`src/rtl/apb_gpio_arb_pkg.sv`:
```
// Shared types and constants for the APB GPIO round-robin arbiter.
package apb_gpio_arb_pkg;

  // APB master phase: IDLE (bus free), SETUP (PSEL only), ACCESS (PSEL+PENABLE).
  typedef enum logic [1:0] {
    IDLE   = 2'd0,
    SETUP  = 2'd1,
    ACCESS = 2'd2
  } state_t;

  // Register map of the APB GPIO slave (byte offsets).
  localparam logic [11:0] PADDIR    = 12'h000;
  localparam logic [11:0] PADIN     = 12'h008;
  localparam logic [11:0] PADOUT    = 12'h010;
  localparam logic [11:0] INTEN     = 12'h018;
  localparam logic [11:0] INTTYPE0  = 12'h020;
  localparam logic [11:0] INTTYPE1  = 12'h028;
  localparam logic [11:0] INTSTATUS = 12'h030;

endpackage

```
`src/rtl/apb_gpio_rr_arb.sv`:
```
// Combinational round-robin picker: the search starts one past the last
// granted index and wraps, so the most recent winner has lowest priority.
module apb_gpio_rr_arb #(
  parameter int NUM_REQ = 4,
  localparam int IDX_W = $clog2(NUM_REQ)
) (
  input  logic [NUM_REQ-1:0] req,
  input  logic [IDX_W-1:0]   last_grant,
  output logic [NUM_REQ-1:0] gnt,
  output logic [IDX_W-1:0]   idx,
  output logic               any
);

  logic [IDX_W-1:0] cand;

  // Walk the requesters in rotated order and take the first active one.
  always_comb begin
    gnt  = '0;
    idx  = '0;
    any  = 1'b0;
    cand = '0;
    for (int i = 0; i < NUM_REQ; i++) begin
      cand = IDX_W'((int'(last_grant) + 1 + i) % NUM_REQ);
      if (!any && req[cand]) begin
        any       = 1'b1;
        idx       = cand;
        gnt[cand] = 1'b1;
      end
    end
  end

endmodule

```
`src/rtl/apb_gpio_arbiter.sv`:
```
// Round-robin APB master sharing one APB GPIO slave between NUM_REQ requesters.
//
// Requester handshake: a requester raises req_i[n] with addr/we/wdata and
// holds all of them stable until it sees gnt_o[n]=1 in a cycle; that cycle is
// the transfer of ownership. From the next cycle it may drop req_i[n] or
// present a new request. Completion is a one-cycle rvalid_o[n] pulse with
// rdata_o/err_o valid in that same cycle; there is no back-pressure on it.
module apb_gpio_arbiter
  import apb_gpio_arb_pkg::*;
#(
  parameter int NUM_REQ        = 4,
  parameter int APB_ADDR_WIDTH = 12,
  parameter int TIMEOUT_CYCLES = 255
) (
  input  logic                                     HCLK,
  input  logic                                     HRESETn,
  input  logic [NUM_REQ-1:0]                       req_i,
  input  logic [NUM_REQ-1:0][APB_ADDR_WIDTH-1:0]   req_addr_i,
  input  logic [NUM_REQ-1:0]                       req_we_i,
  input  logic [NUM_REQ-1:0][31:0]                 req_wdata_i,
  output logic [NUM_REQ-1:0]                       gnt_o,
  output logic [NUM_REQ-1:0]                       rvalid_o,
  output logic [31:0]                              rdata_o,
  output logic                                     err_o,
  output logic [APB_ADDR_WIDTH-1:0]                PADDR,
  output logic [31:0]                              PWDATA,
  output logic                                     PWRITE,
  output logic                                     PSEL,
  output logic                                     PENABLE,
  input  logic [31:0]                              PRDATA,
  input  logic                                     PREADY,
  input  logic                                     PSLVERR,
  output state_t                                   dbg_state
);

  localparam int IDX_W = $clog2(NUM_REQ);
  localparam int WD_W  = (TIMEOUT_CYCLES > 1) ? $clog2(TIMEOUT_CYCLES + 1) : 1;
  localparam bit WD_EN = (TIMEOUT_CYCLES != 0);
  // Counter value seen during the last allowed ACCESS cycle.
  localparam logic [WD_W-1:0] WD_LAST =
    WD_W'((TIMEOUT_CYCLES > 0) ? TIMEOUT_CYCLES - 1 : 0);

  state_t              state, state_nx;
  logic [IDX_W-1:0]    owner, last_grant;
  logic [WD_W-1:0]     wd;
  logic [NUM_REQ-1:0]  arb_gnt;
  logic [IDX_W-1:0]    arb_idx;
  logic                arb_any;
  logic                take, complete, abort;

  apb_gpio_rr_arb #(.NUM_REQ(NUM_REQ)) u_rr_arb (
    .req        (req_i),
    .last_grant (last_grant),
    .gnt        (arb_gnt),
    .idx        (arb_idx),
    .any        (arb_any)
  );

  assign dbg_state = state;

  // Next-state, grant and completion decode for the APB phase machine.
  always_comb begin
    state_nx = state;
    gnt_o    = '0;
    take     = 1'b0;
    complete = 1'b0;
    abort    = 1'b0;
    case (state)
      IDLE: begin
        if (HRESETn && arb_any) begin
          gnt_o    = arb_gnt;
          take     = 1'b1;
          state_nx = SETUP;
        end
      end
      SETUP: state_nx = ACCESS;
      ACCESS: begin
        if (PREADY) begin
          complete = 1'b1;
          if (arb_any) begin
            gnt_o    = arb_gnt;
            take     = 1'b1;
            state_nx = SETUP;
          end else begin
            state_nx = IDLE;
          end
        end else if (WD_EN && (wd == WD_LAST)) begin
          abort    = 1'b1;
          state_nx = IDLE;
        end
      end
      default: state_nx = IDLE;
    endcase
  end

  // Phase register plus PSEL/PENABLE registered from the next phase.
  always_ff @(posedge HCLK or negedge HRESETn) begin
    if (!HRESETn) begin
      state   <= IDLE;
      PSEL    <= 1'b0;
      PENABLE <= 1'b0;
    end else begin
      state   <= state_nx;
      PSEL    <= (state_nx != IDLE);
      PENABLE <= (state_nx == ACCESS);
    end
  end

  // Capture the winner's transfer fields and remember who owns the bus.
  always_ff @(posedge HCLK or negedge HRESETn) begin
    if (!HRESETn) begin
      PADDR      <= '0;
      PWDATA     <= '0;
      PWRITE     <= 1'b0;
      owner      <= '0;
      last_grant <= IDX_W'(NUM_REQ - 1);
    end else if (take) begin
      PADDR      <= req_addr_i[arb_idx];
      PWDATA     <= req_wdata_i[arb_idx];
      PWRITE     <= req_we_i[arb_idx];
      owner      <= arb_idx;
      last_grant <= arb_idx;
    end
  end

  // Watchdog: counts ACCESS cycles, restarted whenever a new SETUP begins.
  always_ff @(posedge HCLK or negedge HRESETn) begin
    if (!HRESETn) begin
      wd <= '0;
    end else if (state_nx == SETUP) begin
      wd <= '0;
    end else if (state == ACCESS) begin
      wd <= wd + 1'b1;
    end
  end

  // Completion pulse to the owner one cycle after PREADY or the abort.
  always_ff @(posedge HCLK or negedge HRESETn) begin
    if (!HRESETn) begin
      rvalid_o <= '0;
      rdata_o  <= '0;
      err_o    <= 1'b0;
    end else begin
      rvalid_o <= '0;
      if (complete) begin
        rvalid_o <= NUM_REQ'(1) << owner;
        rdata_o  <= PRDATA;
        err_o    <= PSLVERR;
      end else if (abort) begin
        rvalid_o <= NUM_REQ'(1) << owner;
        rdata_o  <= '0;
        err_o    <= 1'b1;
      end
    end
  end

endmodule

```
`config.mk`:
```
export PLATFORM = ihp-sg13g2
export DESIGN_NAME = apb_gpio_arbiter
export DESIGN_NICKNAME = d
export VERILOG_FILES = /design/src/rtl/apb_gpio_arb_pkg.sv /design/src/rtl/apb_gpio_rr_arb.sv /design/src/rtl/apb_gpio_arbiter.sv
export SDC_FILE = /design/constraint.sdc
export NUM_CORES = 1
export LEC_CHECK = 0
export BUFFER_PORTS_ARGS = -buffer_cell sg13g2_buf_1
export CAP_MARGIN = 15
export CORE_MARGIN = 22
export CORE_UTILIZATION = 25
export DETAILED_ROUTE_END_ITERATION = 8
export GPL_ROUTABILITY_DRIVEN = 0
export SETUP_SLACK_MARGIN = 0.5
export SYNTH_ARGS = -nofsm -noshare
export SYNTH_HDL_FRONTEND = slang
export SYNTH_SLANG_ARGS = --single-unit
```
`constraint.sdc`:
```
create_clock -name HCLK -period 1.65 [get_ports HCLK]
set_input_delay 0.33 -clock HCLK [delete_from_list [all_inputs] [get_ports HCLK]]
set_output_delay 0.33 -clock HCLK [all_outputs]
set_load 0.03 [all_outputs]
```
==> results of run 1 <==
## metrics by stage
| step | instance area (um^2) | util (%) |
|---|---|---|
| detailed placement | 11900 | 30.6 |
| finish | 14600 | 37.4 |
| global route | 14600 | 37.4 |
| floorplan | 10000 | - |
| CTS | 14000 | 35.8 |
| global placement | 11900 | 30.6 |
## routing by layer
layer	GRT usage [%]	vias to the layer above	routed length [um]
Metal5	0	-	0
Metal3	10.7	65	13200
Metal4	0.0521	0	493
Metal2	14.8	2320	14700
Metal1	-	2715	-
## path summary, 6_finish.rpt
kind                          start           to  slack (ps)  depth (start not counted)
min                         PSLVERR        err_o         200                          3
max                         PENABLE   PWDATA[16]         190                         15
min reg2reg                owner[0]  rvalid_o[2]         280                          1
min in group asynchronous   HRESETn   PWDATA[29]         370                          2
max reg2reg                 PENABLE   PWDATA[16]         190                         15
max in group asynchronous   HRESETn  rdata_o[23]         600                          5
## sequential cells by signal, summed over array words and instances (netlist names), 2 cells and up
name	count
wd	8
rdata_o	32
owner	2
last_grant	2
PADDR	12
PWDATA	32
rvalid_o	4
## layout make-up
cell class	count	share of cell area (%)
Timing Repair Buffer	437	31.1
Multi-Input combinational cell	338	28.9
Sequential cell	97	32.6
Inverter	40	1.62
Clock inverter	15	0.560
Clock buffer	17	5.14
## synth_stat cells
| cell | n |
|---|---|
| mux2_1 | 74 |
| nor2_1 | 13 |
| a21oi_1 | 4 |
| and3_1 | 2 |
| buf_2 | 9 |
| a21o_1 | 4 |
| or2_1 | 1 |
| buf_1 | 3 |
| nor3_1 | 5 |
| nand2_1 | 99 |
| inv_1 | 39 |
| a21oi_2 | 1 |
| buf_16 | 9 |
| nor2_2 | 3 |
| and2_2 | 1 |
| xnor2_1 | 2 |
| buf_8 | 18 |
| nand2b_2 | 1 |
| mux2_2 | 17 |
| buf_4 | 2 |
| a22oi_1 | 79 |
| a221oi_1 | 3 |
| nand2b_1 | 5 |
| inv_8 | 1 |
| nand4_1 | 3 |
| dfrbpq_1 | 97 |
| xor2_1 | 6 |
| o21ai_1 | 8 |
| and2_1 | 1 |
| nor2b_1 | 3 |
| nand3_1 | 3 |
## cells in the final DEF, fill, tap and decap left out
| cell type | n |
|---|---|
| buf_1 | 359 |
| dfrbpq_1 | 91 |
| a22oi_1 | 79 |
| mux2_1 | 74 |
| nand2_1 | 53 |
| inv_1 | 53 |
| nand2_2 | 46 |
| buf_16 | 36 |
| buf_8 | 35 |
| buf_2 | 22 |
| mux2_2 | 17 |
| nor2_2 | 13 |
| o21ai_1 | 8 |
| dfrbpq_2 | 6 |
| xor2_1 | 6 |
| nand2b_1 | 5 |
| nor3_2 | 4 |
| a21o_1 | 4 |
| a21oi_2 | 3 |
| nand3_1 | 3 |
| nand4_1 | 3 |
| a221oi_1 | 3 |
| nor2_1 | 3 |
| nor2b_1 | 2 |
| and3_1 | 2 |
| a21oi_1 | 2 |
| and2_2 | 2 |
| xnor2_1 | 2 |
| buf_4 | 2 |
| inv_8 | 1 |
| nor3_1 | 1 |
| or2_1 | 1 |
| nand2b_2 | 1 |
| inv_4 | 1 |
| nor2b_2 | 1 |
## where the power goes
group	switching [W]	internal, W
Clock	0.000735	0.00148
Combinational	0.00274	0.00275
Sequential	0.000333	0.00458
Total	0.00381	0.00881
## critical path: stages (launching register included)
cell,delay [ps]
dfrbpq_2,190
nand2b_1,90
a21oi_2,90
nand2_2,80
buf_1,80
buf_1,70
buf_1,60
buf_2,90
buf_8,90
buf_1,70
nor2_2,90
buf_8,120
buf_8,80
buf_16,70
nand2_2,50
nand2_2,30
## logic make-up after synthesis
logic type / synth area share, %
simple gates: 11.0
compound gates: 10.8
flops: 47.9
mux: 17.0
buf+inv: 12.1
xor+xnor: 1.17
## repair_timing
| item | in CTS | in global routing |
|---|---|---|
| setup buffers | 33 | 15 |
| endpoints found under the setup margin | 90 | 112 |
| resized for setup | 140 | 68 |
| pin swaps | 71 | 51 |
| hold buffers | 0 | 0 |
==> flow_summary.ini, run 1 <==
[status]
status = complete, but fails checks
violations = fanout limit

[placed_design]
dp_hpwl_mm = 23.5
placed_cells = 864
placement.io_buffers = 309
place_ws_ps = -17.9

[power]
p_total_w = 0.0126
powerDensity_nw_per_um2 = 864
p_leak_nw = 1650
vdd_drop_max_v = 0.0109

[finish]
fillCellCount = 2465
finalNonFillerCells = 944
drive_gt1_share_pct = 20.1
multi_input_area_um2 = 4220
antenna_cells = 0
register_area_um2 = 4760
area_growth_pct = 47.1
final_nets = 1151

[detailed_routing]
wl_per_cell_um = 30.1
first_iter_violations = 182
vias = 5100
drc_errors = 0
drtPass1Iterations = 4
via_per_inst = 5.40
wl_mm = 28.4
ant_nets = 0

[synthesis]
synth_cells = 516
synth.distinct_cells = 31
yosysWarnings = 1
synth_fp_nets = 736
seq_area_frac_synth_pct = 47.9
synth-seq-cells = 97
synth_top_area_cell = dfrbpq_1
synth.avg_cell_area_um2 = 19.2
synth_area_leaders = dfrbpq_1, mux2_1, a22oi_1, nand2_1, buf_8
netlist_area_um2 = 9920
synth_top_area_share_pct = 47.9

[sta]
hold_slack_ps = 196
drv_fanout = 1
rsz0062_at_grt = true
maxSlewHeadroom_pct = 90.7
finalHoldViolCount = 0
clock.fmax_ghz = 0.686
min_period_ps = 1460
post-route-period-util_pct = 88.3
drv_slew = 0
worst-slew-pin-transition_ps = 232
clock_skew_ps = 7.20
setup_tns_ps = 0
fin_ws_ps = 193
finalSetupViolations = 0

[cts]
cts_buffers = 17
clock_latency_ps = 300
cts_root_buf = buf_8
clockBufferDepth = 2
htreeDepth = 4
path_clk_slew_ps = 30
cts_tree = built
clock-sinks = 97

[floorplan]
start_util_pct = 25.4
taps = 0
die_h_um = 243
std_cell_rows = 52
die-area_um2 = 59100
fp.dieW_um = 243
core_area_um2 = 39100
design.portCount = 310

[global_routing]
grt_pass1_wl_mm = 41.3
grt_usage_pct = 6.27
first_global_vias = 5688
overflow = 0
antenna_found_initial = 0
grt_max_degree = 17

[setup_path]
critical_path.max_fanout = 7
crit_path_end_kind = flop
crit_type = flop to flop
critPathLaunchType = flop
cp.arrival_ps = 1640
cp.required_ps = 1840

[hold_path]
min_path_type = primary input to flop

[job]
maxCapViolations = 0
No activity file was read; power rests on OpenSTA's default activity.
==> run 2, diff against run 1 <==
- CORE_UTILIZATION: 25 -> 45
- PLACE_DENSITY: default -> 0.78
==> flow_summary.ini, run 2 (synthesis gave the netlist of run 1 again) <==
[finish]
drive_gt1_share_pct = 14.8
final_nets = 1145
layout_common_cells = buf_1, dfrbpq_1, nand2_1
final_util_pct = 64.7
area_growth_pct = 42.6
largestRegisters = PWDATA (32), rdata_o (32), PADDR (12)
antenna_cells = 0
final_area_um2 = 14100
final_common_cell = buf_1

[hold_path]
hold_end = rdata_o[24]
whs_path_depth = 3
min_path_type = primary input to flop
worstHoldStart = PRDATA[24]

[detailed_routing]
wl_per_cell_um = 29.9
drt-metal2-wl_mm = 14.4
vias = 5283
dr_wl_metal4_um = 707
drc_errors = 0
drtPass1Iterations = 5
via_per_inst = 5.63
metal3_length_mm = 12.9
first_iter_violations = 259
wl_mm = 28.1
ant_nets = 0

[floorplan]
die_h_um = 192
design.portCount = 310
std_cell_rows = 39
core_area_um2 = 21900
die-area_um2 = 37000
fp.dieW_um = 192
start_util_pct = 45.3
taps = 0

[placed_design]
placement.io_buffers = 309
place_area_um2 = 12000
dp_hpwl_mm = 22.3

[setup_path]
crit_type = flop to output port
cp.arrival_ps = 1070
critical_path.max_fanout = 4
worst_r2r_endpoint = PADDR[11]
crit_path_end_kind = output port
crit_family = compound AO/OA/AOI/OAI gates
reg2reg_slack_ps = 300
max_stage_delay_ps = 190
critPathLaunchType = flop
worstRegToRegCells = 10
r2r-start = last_grant[1]
path_buf_inv = 1
cp.required_ps = 1320
slowest_stage = dfrbpq_2
path_cells = nand2b_1 -> a21oi_2 -> nand2_2 -> a221oi_1 -> buf_2

[cts]
path_clk_slew_ps = 30
cts_buffers = 17
cts_tree = built
clockBufferDepth = 2
clock-sinks = 97
cts_root_buf = buf_8
clock_latency_ps = 290
holdBufCountCts = 0
htreeDepth = 4

[global_routing]
grt_usage_pct = 9.57
metal3_usage_pct = 16.0
first_global_vias = 5407
antenna_found_initial = 0
overflow = 0
grt_max_degree = 17
grt_pass1_wl_mm = 39.5
busiest_layer = Metal2
grtUsagemetal2_pct = 23.0
grt_use_metal4_pct = 0.0490

[sta]
finalHoldViolCount = 0
worst-slew-pin-transition_ps = 231
rsz0062_at_grt = true
setup_tns_ps = 0
clock.fmax_ghz = 0.716
min_period_ps = 1400
hold_slack_ps = 212
clock_skew_ps = 4.08
drv_fanout = 1
post-route-period-util_pct = 84.7
drv_slew = 0
maxSlewHeadroom_pct = 90.8
finalSetupViolations = 0

[status]
status = complete, but fails checks
violations = fanout limit

[power]
p_leak_nw = 604
powerDensity_nw_per_um2 = 876
vdd_drop_max_v = 0.0124

[job]
maxCapViolations = 0
run 2: cell types whose count changed in the layout (fill, tap and decap cells not counted), moves of 4 or more:
cell / change
buf_2: +4
nand2_2: -37
nor2_1: +8
nand2_1: +37
nor2_2: -8
buf_8: -7
run 2: tightest hold or removal path: stages:
cell and delay, ps:
buf_1 50, a22oi_1 60, inv_1 30
run 2: per-stage QoR:
stage                     instances  worst slack [ps]  power, W
after CTS                       914               227    0.0118
after global placement          863              98.2   0.00905
final                           938               253    0.0124
after global routing            938               168    0.0129
after floorplan                 516               220   0.00822
after detailed placement        863              59.8   0.00914
run 2: where the power goes:
group / internal (W) / switching (W) / total [W]
registers: 0.00458 / 0.000354 / 0.00494
logic: 0.00258 / 0.00266 / 0.00524
clock network: 0.00148 / 0.000734 / 0.00221
total: 0.00864 / 0.00375 / 0.0124
run 2: worst max-delay path by stage:
stage                             to  slack, ps  startpoint  depth (start not counted)
after floorplan             gnt_o[0]        220     HRESETn                          6
after CTS                   gnt_o[0]        230     PENABLE                          5
after global placement    PWDATA[24]        100    req_i[3]                          8
after global routing        gnt_o[2]        170     PENABLE                          5
final                       gnt_o[0]        250     PENABLE                          5
after detailed placement  PWDATA[24]         60    req_i[3]                          8
run 2: layout make-up:
cell class                      count  area [um^2]
Clock inverter                     15         81.6
Timing Repair Buffer              431         4280
Sequential cell                    97         4760
Fill cell                        1072         7720
Clock buffer                       17          749
Multi-Input combinational cell    338         4040
Inverter                           40          230
run 2: metal layers:
metal	vias up	part of all wire (%)
Metal1	2702	-
Metal2	2435	51
Metal5	-	0
Metal4	0	2.5
Metal3	146	46
run 2: timing repair:
action / 4_1_cts / 5_1_grt
gates cloned: 0 / 0
resized for setup: 53 / 71
setup buffers: 19 / 24
pin swaps: 16 / 48
endpoints found under the setup margin: 112 / 102
==> run 3, diff against run 2 <==
- clock period: 1.65 -> 1.4 ns (I/O delays scaled with it)
==> flow_summary.ini, run 3 (synthesis gave the netlist of run 1 again) <==
[power]
intPower_w = 0.0121
seq_power_share_pct = 36.9
p_leak_nw = 575
clkPwrFrac_pct = 15.3
powerDensity_nw_per_um2 = 1070
switching_power_w = 0.00490
power_frac_comb_pct = 47.8
vdd_drop_max_v = 0.0505
sw_frac_of_total_pct = 28.8

[detailed_routing]
drtPass1Iterations = 4
wl_per_cell_um = 32.7
vias = 5485
drc_errors = 0
ant_nets = 0
via_per_inst = 5.75
first_iter_violations = 386
wl_mm = 31.2

[floorplan]
start_util_pct = 45.3
fp.dieW_um = 192
die_h_um = 192
taps = 0
design.portCount = 310
std_cell_rows = 39
core_area_um2 = 21900
die-area_um2 = 37000

[finish]
finalNonFillerCells = 954
final_area_um2 = 15900
drive_gt1_share_pct = 32.3
area_growth_pct = 60.4
layout_common_cells = buf_1, buf_8, nand2_1
final_nets = 1161
final_util_pct = 72.7
fillCellCount = 854
final_common_cell = buf_1
antenna_cells = 0
largestRegisters = PWDATA (32), rdata_o (32), PADDR (12)

[global_routing]
grt_usage_pct = 10.2
grt_pass1_wl_mm = 42.0
grt_max_degree = 17
first_global_vias = 5611
antenna_found_initial = 0
overflow = 0

[setup_path]
crit_type = flop to flop
cp.arrival_ps = 1570
critical_path.max_fanout = 7
reg2reg_slack_ps = 3
crit_path_end_kind = flop
r2r-start = last_grant[1]
worst_r2r_endpoint = PWDATA[14]
worstRegToRegCells = 9
critPathLaunchType = flop
cp.required_ps = 1570

[sta]
setup_tns_ps = 0
post-route-period-util_pct = 99.8
drv_slew = 0
finalSetupViolations = 0
clock_skew_ps = 6.50
maxSlewHeadroom_pct = 91.5
clock.fmax_ghz = 0.716
drv_fanout = 1
finalHoldViolCount = 0
fin_ws_ps = 3.16
min_period_ps = 1400
rsz0062_at_grt = true
worst-slew-pin-transition_ps = 214

[placed_design]
dp_hpwl_mm = 22.3
placement.io_buffers = 309
place_area_um2 = 12300
place_ws_ps = -55.3
placed_cells = 883

[cts]
cts_root_buf = buf_8
path_clk_slew_ps = 30
cts_buffers = 17
htreeDepth = 4
clockBufferDepth = 2
clock_latency_ps = 290
cts_tree = built
clock-sinks = 97

[hold_path]
hold_end = rdata_o[22]
worstHoldStart = PRDATA[22]
whs_path_depth = 3
min_path_type = primary input to flop

[status]
violations = fanout limit
status = complete, but fails checks

[job]
maxCapViolations = 0
run 3: stage by stage:
step | hold slack [ps] | total power, W
after global routing | 144 | 0.0176
after floorplan | 269 | 0.00990
final | 161 | 0.0170
after global placement | 280 | 0.0108
after detailed placement | 281 | 0.0109
after CTS | 140 | 0.0154
run 3: worst max path at each step:
| stage | from | endpoint | cells after the start |
|---|---|---|---|
| final | last_grant[1] | PWDATA[14] | 9 |
| after global routing | last_grant[1] | PADDR[5] | 9 |
| after CTS | PENABLE | gnt_o[0] | 5 |
| after detailed placement | req_i[3] | PWDATA[25] | 10 |
| after global placement | req_i[3] | PADDR[4] | 9 |
| after floorplan | HRESETn | gnt_o[0] | 6 |
run 3: timing repair:
item / in CTS / in global routing
pin swaps: 51 / 36
hold buffers: 0 / 0
gates resized for setup: 260 / 181
setup buffers: 24 / 15
endpoints found under the setup margin: 230 / 241
run 3: cell type report:
class / count / area [um^2] / share of cell area [%]
clock buffers: 17 / 749 / 4.71
multi-input cells: 338 / 4050 / 25.4
clock inverters: 15 / 81.6 / 0.513
repair buffers: 447 / 5910 / 37.1
inverters: 40 / 230 / 1.45
flip-flops and latches: 97 / 4890 / 30.8
run 3: per-layer routing:
| metal | part of all wire [%] | global-route usage (%) | wire (um) |
|---|---|---|---|
| Metal4 | 3.0 | 0.0980 | 950 |
| Metal2 | 55 | 26.0 | 17100 |
| Metal5 | 0 | 0 | 0 |
| Metal3 | 42 | 16.0 | 13200 |
run 3: critical path, stage by stage (launching register included):
cell and delay (ps):
dfrbpq_2 230, nand2b_1 90, a21oi_1 60, o21ai_1 190, buf_8 180, buf_16 100, buf_16 70, mux2_1 160
a22oi_1 120, nand2_1 80
run 3: power by group through the flow:
| stage | clock, W | sequential [W] | combinational (W) |
|---|---|---|---|
| finish | 0.00261 | 0.00628 | 0.00813 |
| global route | 0.00274 | 0.00634 | 0.00855 |
| CTS | 0.00261 | 0.00596 | 0.00685 |
| detailed placement | 0 | 0.00584 | 0.00509 |
| global placement | 0 | 0.00582 | 0.00501 |
| floorplan | 0 | 0.00674 | 0.00315 |
